File: src/rtl/sync_hs_dst.sv
// sync_hs_dst: destination side of a 4-phase req/ack word transfer into the clk domain.
// Waits for a settled request, captures the word, delivers it on valid/ready, then acks.
module sync_hs_dst #(
    parameter int DATA_WIDTH     = 32,
    parameter int SETTLE_CYCLES  = 2,
    parameter int TIMEOUT_CYCLES = 1024
) (
    input  logic                  clk,
    input  logic                  reset,
    input  logic                  req_sync,
    input  logic [DATA_WIDTH-1:0] xfer_data,
    output logic                  ack,
    output logic                  out_valid,
    output logic [DATA_WIDTH-1:0] out_data,
    input  logic                  out_ready,
    output logic [15:0]           xfer_cnt,
    output logic                  stuck_err
);
    localparam int TW = $clog2(TIMEOUT_CYCLES);

    typedef enum logic [2:0] {WAIT_LOW, IDLE, SETTLE, PRESENT, ACK} state_t;

    state_t                state_q, state_d;
    logic [3:0]            set_cnt_q, set_cnt_d;
    logic [TW-1:0]         to_cnt_q, to_cnt_d;
    logic                  ack_q, ack_d;
    logic                  out_valid_q, out_valid_d;
    logic [DATA_WIDTH-1:0] out_data_q, out_data_d;
    logic [15:0]           xfer_cnt_q, xfer_cnt_d;
    logic                  stuck_err_q, stuck_err_d;

    always_comb begin
        state_d     = state_q;
        set_cnt_d   = set_cnt_q;
        to_cnt_d    = to_cnt_q;
        ack_d       = ack_q;
        out_valid_d = out_valid_q;
        out_data_d  = out_data_q;
        xfer_cnt_d  = xfer_cnt_q;
        stuck_err_d = stuck_err_q;
        case (state_q)
            // a request still high at reset release must not count as new
            WAIT_LOW: if (!req_sync) state_d = IDLE;
            IDLE: if (req_sync) begin
                state_d   = SETTLE;
                set_cnt_d = 4'(SETTLE_CYCLES - 1);
            end
            SETTLE: if (!req_sync) state_d = IDLE;
            else if (set_cnt_q == 4'd0) begin
                out_data_d  = xfer_data;
                out_valid_d = 1'b1;
                state_d     = PRESENT;
            end else set_cnt_d = set_cnt_q - 4'd1;
            PRESENT: if (out_ready) begin
                out_valid_d = 1'b0;
                ack_d       = 1'b1;
                xfer_cnt_d  = xfer_cnt_q + 16'd1;
                to_cnt_d    = '0;
                state_d     = ACK;
            end
            ACK: begin
                if (to_cnt_q != TW'(TIMEOUT_CYCLES - 1)) to_cnt_d = to_cnt_q + TW'(1);
                if (!req_sync) begin
                    ack_d   = 1'b0;
                    state_d = IDLE;
                end else if (to_cnt_d == TW'(TIMEOUT_CYCLES - 1)) stuck_err_d = 1'b1;
            end
            default: state_d = WAIT_LOW;
        endcase
    end

    always_ff @(posedge clk or posedge reset) begin
        if (reset) begin
            state_q     <= WAIT_LOW;
            set_cnt_q   <= '0;
            to_cnt_q    <= '0;
            ack_q       <= 1'b0;
            out_valid_q <= 1'b0;
            out_data_q  <= '0;
            xfer_cnt_q  <= '0;
            stuck_err_q <= 1'b0;
        end else begin
            state_q     <= state_d;
            set_cnt_q   <= set_cnt_d;
            to_cnt_q    <= to_cnt_d;
            ack_q       <= ack_d;
            out_valid_q <= out_valid_d;
            out_data_q  <= out_data_d;
            xfer_cnt_q  <= xfer_cnt_d;
            stuck_err_q <= stuck_err_d;
        end
    end

    assign ack       = ack_q;
    assign out_valid = out_valid_q;
    assign out_data  = out_data_q;
    assign xfer_cnt  = xfer_cnt_q;
    assign stuck_err = stuck_err_q;
endmodule

File: config.mk
export PLATFORM = ihp-sg13g2
export DESIGN_NAME = sync_hs_dst
export DESIGN_NICKNAME = d
export VERILOG_FILES = /design/src/rtl/sync_hs_dst.sv
export SDC_FILE = /design/constraint.sdc
export NUM_CORES = 1
export LEC_CHECK = 0
export BUFFER_PORTS_ARGS = -buffer_cell sg13g2_buf_2
export CORE_AREA = 20 20 93 168
export DETAILED_ROUTE_END_ITERATION = 6
export DIE_AREA = 0 0 113 188
export HOLD_SLACK_MARGIN = 0.08
export MAX_ROUTING_LAYER = Metal4
export PLACE_DENSITY = 0.85
export SLEW_MARGIN = 20
export SYNTH_ARGS = -nofsm -noshare
export SYNTH_HDL_FRONTEND = slang
export SYNTH_SLANG_ARGS = --single-unit
File: constraint.sdc
create_clock -name clk -period 2.15 [get_ports clk]
set_input_delay 0.5375 -clock clk [delete_from_list [all_inputs] [get_ports clk]]
set_output_delay 0.5375 -clock clk [all_outputs]
set_load 0.1 [all_outputs]
==> out/results.env, run 1 <==
GLOBAL_ROUTE.USAGE.TOTAL_PCT=9.98
NUMBER_OF_CORE_ROWS=38
FMAX_MHz=662
ANTENNA_FOUND_INITIAL=0
TIMING.CRITICAL_PATH.BUF_INV=1
NUMBER_OF_TAP_CELLS_INSERTED=0
SEQ_POWER_SHARE_PCT=42.8
CTS_HOLD_BUF=0
CELL_COUNT_AFTER_SYNTHESIS=242
POWER.SWITCHING_mW=1.84
CLK_PIN_SLEW_PS=30
INITIAL_CORE_UTILIZATION_PCT=51.5
SETUP.WORST_PATH.START='state_q[2]'
SETUP_VIOL=0
NUM_VIAS=2200
P_COMB_SHARE_PCT=29.2
WORST_SKEW_PAIR_LATENCY_PS=290
POWER_LEAKAGE_nW=266
POWER.SHARE.SWITCHING_PCT=32.9
METAL2_USAGE_PCT=20.9
SYNTH_NETS=278
POST_DP_HPWL_UM=8280
IRDROPWORSTVDD_mV=6.34
CTS.REPAIR.RESIZED=0
CLOCK-ROOT-BUFFER='sg13g2_buf_8'
DIEAREA_UM2=21200
CHIPHEIGHT_UM=188
RUN_STATUS='complete, but fails checks'
FINAL-HOLD-VIOLATION-COUNT=0
SHARE_OF_YOSYS_CELL_AREA_CLAIMED_BY_THE_TOP_AREA_CELL_TYPE_PCT=62.1
FINAL.SETUP_SKEW_PS=4.58
WORST_PIN_SLEW_PS=422
CRIT_ARRIVAL_PS=1670
SYNTHMOSTINSTANTIATEDCELL='sg13g2_dfrbpq_1'
GRT_MAX_DEGREE=17
GRT_OVERFLOW_TOTAL=0
YOSYS-TOP-CELLS-AREA='sg13g2_dfrbpq_1 (62%), sg13g2_mux2_1 (12%), sg13g2_xnor2_1 (3.5%)'
CTS_SINKS=68
POST_DRT_VIA_CELL_RATIO=5.93
SYNTH.FF_LATCH_COUNT=68
CLOCK_POWER_SHARE_PCT=27.9
DETAIL_ROUTE.WIRELENGTH_UM=10600
INITIALDRTVIOLATIONCOUNT=113
POST_SYNTH_TOP_CELLS='sg13g2_dfrbpq_1 (68), sg13g2_mux2_1 (35), sg13g2_nor2_1 (14)'
GRT.BUSIEST_LAYER='Metal2'
MAPPEDNETLISTAREA_UM2=5360
MIN_PERIOD_OVER_PERIOD_PCT=70.2
FIRST_PASS_ITERS=4
CRIT_FANOUT=8
START_KIND='flop'
MAXCAPVIOLATIONS=0
WORST_HOLD_PATH_TYPE='reg2reg'
POST-SYNTH-TOP-AREA-CELL='sg13g2_dfrbpq_1'
INTERNAL_POWER_mW=3.76
POWER-PER-CELL-AREA_nW_PER_UM2=796
VIOLATED_CHECKS='max-fanout violations'
CTS_SETUP_BUFFERS=0
SYNTH_FLOP_CELL='sg13g2_dfrbpq_1'
NUMPORTBUFFERS=86
SYNTH.YOSYS.WARNINGS=1
POSTPLACECELLAREA_UM2=6220
CTS_BUFFER_DEPTH=2
WORST_PATH_LARGEST_CELL_DELAY_PS=430
SYN_AVG_CELL_AREA_UM2=22.2
GROUTE.LAYER.METAL3.USAGE_PCT=9.11
MAXSLEWHEADROOM_PCT=83.2
GR-USAGE-METAL4_PCT=0.154
FF2FF_PATH_DEPTH=5
VIAS_IN_THE_FIRST_GLOBAL_ROUTE=2282
REGTOREGSETUPSLACK_PS=640
ENDPOINT='out_data[25]'
REMAINING_DRC_ERRORS=0
LAYOUT-AREA-OVERHEAD-VS-SYNTH_PCT=31.2
CTS_TREE='built'
IO_PINS=87
HOLD_PATH_DEPTH=1
HTREE_LEVELS=4
GPL.FINAL_WEIGHTED_CONGESTION=0.602
PER_CELL_ROUTED_WIRE_LENGTH_UM=28.6
WORST_PATH_DOMINANT_CELL_FAMILY='simple AND/OR/NAND/NOR gates'
NUMBER_OF_DIFFERENT_LIBRARY_CELLS_IN_THE_POST_SYNTHESIS_NETLIST=29
FIN_NETS=397
ANTENNA_CELLS_INSERTED=0
FANOUT_VIOLATIONS=1
FINAL_SLEW_VIOL_COUNT=0
RSZ_0062_RAISED_AFTER_GLOBAL_ROUTING='false'
CRIT_PATH_END_KIND='flop'
WORST_FLOP_TO_FLOP_PATH_ENDPOINT='out_data[25]'
STDCELL_AREA_UM2=7030
CRITPATHKIND='reg2reg'
CTS_INSERTED_BUFFERS=17
DETAIL-ROUTE-ANTENNA-NETS=0
CP_DATA_REQUIRED_TIME_PS=2310
CORE_AREA_UM2=10400
PERIOD_NEEDED_PS=1510
PROPORTION_OF_SYNTHESIZED_CHIP_AREA_IN_SEQUENTIAL_CELLS_PCT=62.1
TIMING.CRITICAL_PATH.SLOWEST_STAGE_CELL='sg13g2_nand3_1'
CP_CELL_SEQUENCE='nor2b_2, nor2b_1, nand3_1, buf_2, mux2_1'
POST_ROUTE_CELLS_DRIVE_ABOVE_1_SHARE_PCT=29.4
TNS_PS=0
GRT_FIRST_PASS_WIRELENGTH_UM=16300
CP.DEPTH=5
CRITICAL_PATH.REG2REG.STARTPOINT='state_q[2]'
DIE_W_UM=113
-- power by group through the flow --
stage / Clock (mW) / Sequential (mW) / Combinational [mW]
2_1_floorplan: 0 / 3.34 / 0.350
3_3_place_gp: 0 / 2.40 / 1.63
3_5_place_dp: 0 / 2.42 / 1.64
4_1_cts: 1.58 / 2.41 / 1.65
5_1_grt: 1.63 / 2.43 / 1.71
6_report: 1.56 / 2.40 / 1.64
-- cells by family after synthesis --
| logic type | count (synthesis) | synth area share, % |
|---|---|---|
| buffers and inverters | 15 | 2.40 |
| muxes | 35 | 11.8 |
| and+or+nand+nor | 83 | 14.9 |
| xor gates and xnor gates | 16 | 4.33 |
| AOI/OAI and AO/OA | 25 | 4.46 |
| DFF | 68 | 62.1 |
-- placed cells by master, fill, tap and decap left out --
cell type	Yosys	layout
sg13g2_xor2_1	3	3
sg13g2_nor2b_1	4	4
sg13g2_nand4_1	11	11
sg13g2_nor4_2	1	1
sg13g2_dfrbpq_1	68	68
sg13g2_mux2_1	35	35
sg13g2_o21ai_1	11	11
sg13g2_inv_1	7	19
sg13g2_nor2_1	14	14
sg13g2_buf_2	2	90
sg13g2_buf_16	0	16
sg13g2_nor4_1	3	3
sg13g2_and2_1	4	4
sg13g2_nor2b_2	1	1
sg13g2_or2_1	2	2
sg13g2_buf_1	2	18
sg13g2_a21oi_1	10	10
sg13g2_a21o_1	1	1
sg13g2_buf_8	0	1
sg13g2_and3_1	3	3
sg13g2_nand3b_1	2	2
sg13g2_nand2b_1	5	5
sg13g2_a22oi_1	2	2
sg13g2_and4_1	5	5
sg13g2_nor3_1	5	5
sg13g2_xnor2_1	13	13
sg13g2_or3_1	1	1
sg13g2_nand2_1	12	12
sg13g2_nand3_1	10	10
sg13g2_a221oi_1	1	1
-- sequential cells by signal (all words and copies together), names as in the netlist --
name / flops
ack: 1
out_data: 32
out_valid: 1
set_cnt_q: 4
state_q: 3
stuck_err: 1
to_cnt_q: 10
xfer_cnt: 16
-- metal layers --
metal | wire length [um] | vias up
Metal3 | 3870 | 57
Metal4 | 367 | 0
Metal1 | - | 1168
Metal5 | 0 | -
Metal2 | 6360 | 975
-- per-stage QoR --
| step | total power, mW | hold WS [ps] | setup slack [ps] | utilization [%] | instances |
|---|---|---|---|---|---|
| floorplan | 3.69 | 265 | 217 | - | 242 |
| global placement | 4.03 | 274 | 607 | 59.7 | 342 |
| detailed placement | 4.06 | 274 | 558 | 59.7 | 342 |
| CTS | 5.64 | 286 | 612 | 67.6 | 371 |
| global route | 5.77 | 296 | 503 | 67.6 | 371 |
| finish | 5.60 | 282 | 640 | 67.6 | 371 |
-- worst register-to-register path, stage delays in order (launching register included) --
cell             delay, ps
sg13g2_dfrbpq_1        220
sg13g2_nor2b_2          80
sg13g2_nor2b_1         250
sg13g2_nand3_1         430
sg13g2_buf_2           250
sg13g2_mux2_1          170
-- worst min path at each step --
| stage | startpoint | to |
|---|---|---|
| after global placement | xfer_cnt[15] | xfer_cnt[15] |
| final | stuck_err | stuck_err |
| after floorplan | set_cnt_q[3] | set_cnt_q[3] |
| after detailed placement | xfer_cnt[15] | xfer_cnt[15] |
| after CTS | stuck_err | stuck_err |
| after global routing | stuck_err | stuck_err |
-- final cells by class --
class	count	area (um2)
multi-input cells	159	1900
repair buffers	108	947
flip-flops and latches	68	3330
clock buffers	17	749
fillers	479	3380
clock inverters	12	65.3
inverters	7	38.1
Note: power is estimated with default switching activity, not from simulation.
==> run 2: changes to the inputs <==
ABC_AREA = 1   (was not set)
clock period = 1.6 ns   (was 2.15 ns; I/O delays follow)
==> out/results.env, run 2 <==
NUMBER_OF_CORE_ROWS=38
VIAS_IN_THE_FIRST_GLOBAL_ROUTE=2311
SYNTH_NETS=300
FANOUT_VIOLATIONS=1
CRIT_PATH_END_KIND='flop'
MIN_PERIOD_OVER_PERIOD_PCT=90.2
CP_DATA_REQUIRED_TIME_PS=1770
ENDPOINT='xfer_cnt[15]'
ROUTEDLENGTHMETAL2_UM=6940
PER_CELL_ROUTED_WIRE_LENGTH_UM=26.9
WORST_FLOP_TO_FLOP_PATH_ENDPOINT='xfer_cnt[15]'
CP_CELL_SEQUENCE='nand2_1, nor2_2, nand4_1, nor3_2, nand3_1, nor3_2, nand2_1, nand2_1, nand2_1'
CRIT_ARRIVAL_PS=1610
NUMPORTBUFFERS=86
CORE_AREA_UM2=10400
INITIALDRTVIOLATIONCOUNT=186
NUMBER_OF_DIFFERENT_LIBRARY_CELLS_IN_THE_POST_SYNTHESIS_NETLIST=24
POST_SYNTH_TOP_CELLS='sg13g2_dfrbpq_1 (68), sg13g2_mux2_1 (32), sg13g2_inv_1 (31)'
CTS_INSERTED_BUFFERS=17
SYNTH.FF_LATCH_COUNT=68
NUM_VIAS=2301
FINAL_SLEW_VIOL_COUNT=0
CTS.REPAIR.RESIZED=0
CLOCK-ROOT-BUFFER='sg13g2_buf_8'
LARGEST_REGISTER_FF_COUNT=32
GRT_MAX_DEGREE=17
DIE_W_UM=113
FF2FF_PATH_DEPTH=9
FILLERINSTANCES=459
FINAL.SETUP_SKEW_PS=8.69
FMAX_MHz=693
METAL3_WIRELENGTH_UM=3690
DETAILROUTE.WIRELENGTH.METAL4_UM=275
POWER-PER-CELL-AREA_nW_PER_UM2=1160
POST_ROUTE_CELLS_DRIVE_ABOVE_1_SHARE_PCT=28.6
MAXCAPVIOLATIONS=0
GRT_OVERFLOW_TOTAL=0
ANTENNA_FOUND_INITIAL=0
DETAIL_ROUTE.WIRELENGTH_UM=10900
CTS_BUFFER_DEPTH=2
PATH_COMMON_CELL='sg13g2_nand2_1'
CHIPHEIGHT_UM=188
WORST_HOLD_PATH_TYPE='reg2reg'
CTS_SINKS=68
ANTENNA_CELLS_INSERTED=0
NUMBER_OF_TAP_CELLS_INSERTED=0
SHARE_OF_YOSYS_CELL_AREA_CLAIMED_BY_THE_TOP_AREA_CELL_TYPE_PCT=62.2
START_KIND='flop'
LAYOUT-AREA-OVERHEAD-VS-SYNTH_PCT=33.4
CRITPATHKIND='reg2reg'
CTS_SETUP_BUFFERS=0
REGTOREGSETUPSLACK_PS=160
RUN_STATUS='complete, but fails checks'
CTS_HOLD_BUF=0
POST_DP_HPWL_UM=8440
STDCELL_AREA_UM2=7140
DETAIL-ROUTE-ANTENNA-NETS=0
HTREE_LEVELS=4
IRDROPWORSTVDD_mV=13.4
GLOBAL_ROUTE.USAGE.TOTAL_PCT=10.2
INITIAL_CORE_UTILIZATION_PCT=51.4
POST_DRT_VIA_CELL_RATIO=5.68
SETUP.WORST_PATH.START='xfer_cnt[2]'
SYNTH.YOSYS.WARNINGS=1
FIN_NETS=428
CRITICAL_PATH.REG2REG.STARTPOINT='xfer_cnt[2]'
GPL.FINAL_WEIGHTED_CONGESTION=0.589
LAYOUT.CELLS.MOST_COMMON_LIST='sg13g2_buf_2 (89), sg13g2_dfrbpq_1 (66), sg13g2_inv_1 (42)'
POWER_LEAKAGE_nW=265
POST-SYNTH-TOP-AREA-CELL='sg13g2_dfrbpq_1'
POSTPLACECELLAREA_UM2=6300
SYNTH_FLOP_CELL='sg13g2_dfrbpq_1'
SYNTHMOSTINSTANTIATEDCELL='sg13g2_dfrbpq_1'
WORST_PATH_LARGEST_CELL_DELAY_PS=210
MAXSLEWHEADROOM_PCT=89.1
PROPORTION_OF_SYNTHESIZED_CHIP_AREA_IN_SEQUENTIAL_CELLS_PCT=62.2
CRIT_FANOUT=4
SETUP_VIOL=0
CLK_PIN_SLEW_PS=30
IO_PINS=87
FIRST_PASS_ITERS=5
VIOLATED_CHECKS='max-fanout violations'
TIMING.CRITICAL_PATH.SLOWEST_STAGE_CELL='sg13g2_dfrbpq_1'
MOSTFREQUENTLAYOUTCELL='sg13g2_buf_2'
GRT_FIRST_PASS_WIRELENGTH_UM=16600
CELL_COUNT_AFTER_SYNTHESIS=264
TNS_PS=0
YOSYS-TOP-CELLS-AREA='sg13g2_dfrbpq_1 (62%), sg13g2_mux2_1 (11%), sg13g2_o21ai_1 (4.7%)'
MAPPEDNETLISTAREA_UM2=5350
RSZ_0062_RAISED_AFTER_GLOBAL_ROUTING='false'
FINISH.UTILIZATION_PCT=68.6
WORST_PIN_SLEW_PS=273
DIEAREA_UM2=21200
REMAINING_DRC_ERRORS=0
SYN_AVG_CELL_AREA_UM2=20.3
PERIOD_NEEDED_PS=1440
FINAL-HOLD-VIOLATION-COUNT=0
WORST_SKEW_PAIR_LATENCY_PS=290
CTS_TREE='built'
[run 2: cell families after synthesis]
kind of cell / share of synthesized area, %
buffers and inverters: 4.00
muxes: 10.8
AOI/OAI and AO/OA: 6.17
and+or+nand+nor: 11.6
DFF: 62.2
xor gates and xnor gates: 5.15
[run 2: metal layers]
layer   track usage, %  part of all wire (%)  vias to the layer above
Metal1               -                     -                     1204
Metal2            22.2                    64                     1026
Metal4               0                   2.5                        0
Metal5               -                     0                        -
Metal3            8.91                    34                       71
[run 2: area by class of cell]
class	instances	area, um2	share of cell area, %
clock inverters	12	65.3	0.914
inverters	32	181	2.54
multi-input cells	160	1810	25.3
clock buffers	20	771	10.8
flip-flops and latches	68	3330	46.7
repair buffers	113	982	13.7
[run 2: worst min path at each step]
stage,startpoint,to,slack (ps),cells past startpoint
floorplan,set_cnt_q[3],set_cnt_q[3],250,2
global placement,set_cnt_q[3],set_cnt_q[3],260,2
detailed placement,set_cnt_q[3],set_cnt_q[3],270,2
CTS,xfer_data[17],out_data[17],280,2
global route,xfer_data[20],out_data[20],280,2
finish,set_cnt_q[3],set_cnt_q[3],270,2
[run 2: report_power, final]
part           internal [mW]  switching [mW]  total [mW]
clock                   1.54           0.601        2.14
sequential              3.17           0.262        3.43
combinational          0.653            2.05        2.70
total                   5.36            2.91        8.26
[run 2: critical path, delay by kind of cell, from the launching register on]
kind	cells	cell delay (ps)
AND/OR/NAND/NOR	9	1100
flip-flops	1	210
[run 2: stage by stage]
stage          hold slack, ps  worst slack [ps]  instances  total power [mW]
2_1_floorplan             246              3.95        264              5.52
4_1_cts                   277               137        404              8.31
3_5_place_dp              271               176        372              6.12
5_1_grt                   279              9.38        405              8.53
3_3_place_gp              260               234        372              6.06
6_report                  272               156        405              8.26
==> run 3: changes to the inputs <==
BUFFER_PORTS_ARGS = not set   (was -buffer_cell sg13g2_buf_2)
CORE_AREA = 20 20 88 157   (was 20 20 93 168)
DIE_AREA = 0 0 108 177   (was 0 0 113 188)
DONT_BUFFER_PORTS = 1   (was not set)
SETUP_SLACK_MARGIN = 0.02   (was not set)
==> out/results.env, run 3 (same netlist as run 2, synthesis figures left out) <==
DETAIL_ROUTE.WIRELENGTH_UM=9360
DETAILROUTE.WIRELENGTH.METAL4_UM=159
CP_DATA_REQUIRED_TIME_PS=1800
CTS_INSERTED_BUFFERS=17
MIN-DELAY-START='xfer_data[15]'
NUMBER_OF_CORE_ROWS=35
GPL.FINAL_WEIGHTED_CONGESTION=0.682
PER_CELL_ROUTED_WIRE_LENGTH_UM=28.5
PLACE.DETAILED.INSTANCES=296
CRIT_ARRIVAL_PS=1630
FINAL.SETUP_SKEW_PS=3.62
CLOCK-ROOT-BUFFER='sg13g2_buf_4'
CP_CELL_SEQUENCE='inv_1, nor3_1, inv_1, nor2_1, nand2_1, buf_2, buf_2, mux2_1'
SETUP_VIOL=0
CHIPHEIGHT_UM=177
PLACE_WORST_SETUP_SLACK_PS=200
IRDROPWORSTVDD_mV=5.97
FIRST_PASS_ITERS=4
HOLD_PATH_END='out_data[15]'
ANTENNA_CELLS_INSERTED=0
MAXCAPVIOLATIONS=0
INITIALDRTVIOLATIONCOUNT=66
CRITICAL_PATH.REG2REG.STARTPOINT='state_q[1]'
FINISH.UTILIZATION_PCT=67.9
HOLD_PATH_DEPTH=1
CTS_SETUP_BUFFERS=0
CTS_BUFFER_DEPTH=2
FMAX_MHz=701
FANOUT_VIOLATIONS=1
FF2FF_PATH_DEPTH=8
IO_PINS=87
GRT_MAX_DEGREE=17
TNS_PS=0
FINAL_SLEW_VIOL_COUNT=0
WORST_PIN_SLEW_PS=494
WORST_HOLD_PATH_TYPE='in2reg'
NUMPORTBUFFERS=0
REMAINING_DRC_ERRORS=0
MOSTFREQUENTLAYOUTCELL='sg13g2_dfrbpq_1'
RUN_STATUS='complete, but fails checks'
ROUTEDLENGTHMETAL2_UM=5670
CRIT_FANOUT=8
LAYOUT.CELLS.MOST_COMMON_LIST='sg13g2_dfrbpq_1 (64), sg13g2_inv_1 (42), sg13g2_buf_1 (35)'
PERIOD_NEEDED_PS=1430
CTS_TREE='built'
FIN_NETS=351
CTS_HOLD_BUF=0
FINAL-HOLD-VIOLATION-COUNT=0
GRT_FIRST_PASS_WIRELENGTH_UM=14500
FILLERINSTANCES=384
LARGEST_REGISTER_FF_COUNT=32
REGTOREGSETUPSLACK_PS=170
CLK_PIN_SLEW_PS=30
GLOBAL_ROUTE.USAGE.TOTAL_PCT=10.1
ANTENNA_FOUND_INITIAL=0
METAL3_WIRELENGTH_UM=3530
NUMBER_OF_TAP_CELLS_INSERTED=0
WORST_SKEW_PAIR_LATENCY_PS=330
POST_DP_HPWL_UM=7450
POWER_LEAKAGE_nW=223
VIOLATED_CHECKS='max-fanout violations'
CRIT_PATH_END_KIND='flop'
CTS_SINKS=68
CRITPATHKIND='reg2reg'
WORST_FLOP_TO_FLOP_PATH_ENDPOINT='out_data[1]'
TIMING.CRITICAL_PATH.SLOWEST_STAGE_CELL='sg13g2_dfrbpq_1'
VIAS_IN_THE_FIRST_GLOBAL_ROUTE=2073
POST_ROUTE_CELLS_DRIVE_ABOVE_1_SHARE_PCT=10.1
POST_LAYOUT_NONFILLER_INSTANCES=328
LAYOUT-AREA-OVERHEAD-VS-SYNTH_PCT=13.5
GRT_OVERFLOW_TOTAL=0
DIEAREA_UM2=19100
HTREE_LEVELS=4
POST_DRT_VIA_CELL_RATIO=6.11
DETAIL-ROUTE-ANTENNA-NETS=0
WORST_PATH_LARGEST_CELL_DELAY_PS=220
INITIAL_CORE_UTILIZATION_PCT=59.8
CTS.REPAIR.RESIZED=0
START_KIND='flop'
POWER-PER-CELL-AREA_nW_PER_UM2=1160
MAXSLEWHEADROOM_PCT=80.3
MIN_PERIOD_OVER_PERIOD_PCT=89.2
NUM_VIAS=2005
CORE_AREA_UM2=8950
POSTLAYOUTSETUPSLACKWORST_PS=173
RSZ_0062_RAISED_AFTER_GLOBAL_ROUTING='false'
DIE_W_UM=108
[run 3: cell count changes in the layout (fill, tap and decap cells not counted), sizes merged]
cell	before	now
buf	133	56
[run 3: worst max-delay path by stage]
stage                 from      endpoint  slack [ps]  depth (start not counted)
2_1_floorplan  xfer_cnt[4]  xfer_cnt[15]         110                          7
3_3_place_gp     out_ready  xfer_cnt[15]         240                          9
3_5_place_dp     out_ready  xfer_cnt[15]         200                          9
4_1_cts         state_q[1]   out_data[7]         170                          8
5_1_grt        xfer_cnt[1]  xfer_cnt[15]          30                          9
6_report        state_q[1]   out_data[1]         170                          8
[run 3: cell type report]
class,count,area [um2],area share [%]
clock buffer,20,414,6.81
clock inverter,12,65.3,1.07
multi-input combinational,160,1810,29.8
inverter,32,181,2.99
sequential,68,3340,54.9
timing repair buffer,36,269,4.42
[run 3: worst max-delay path, delay by kind of cell, from the launching register on]
kind | cells | cell delay [ps]
flip-flops | 1 | 220
AND/OR/NAND/NOR | 3 | 430
multiplexers | 1 | 160
buffers and inverters | 4 | 500
[run 3: report_power, final]
group / switching (mW) / internal, mW / total [mW]
registers: 1.62 / 3.17 / 4.79
clock network: 0.480 / 0.796 / 1.28
logic: 0.580 / 0.422 / 1.00
[run 3: routing by layer]
layer	vias up	part of all wire, %	GRT usage [%]
Metal5	-	0	-
Metal1	1040	-	-
Metal2	919	61	21.3
Metal3	46	38	9.41
Metal4	0	1.7	0
[run 3: metrics by stage]
stage	instance area [um2]	hold slack (ps)	total power [mW]
after global routing	6080	163	7.33
after global placement	5600	258	5.77
final	6080	196	7.07
after floorplan	5360	246	5.52
after detailed placement	5600	264	5.82
after CTS	6080	180	7.12
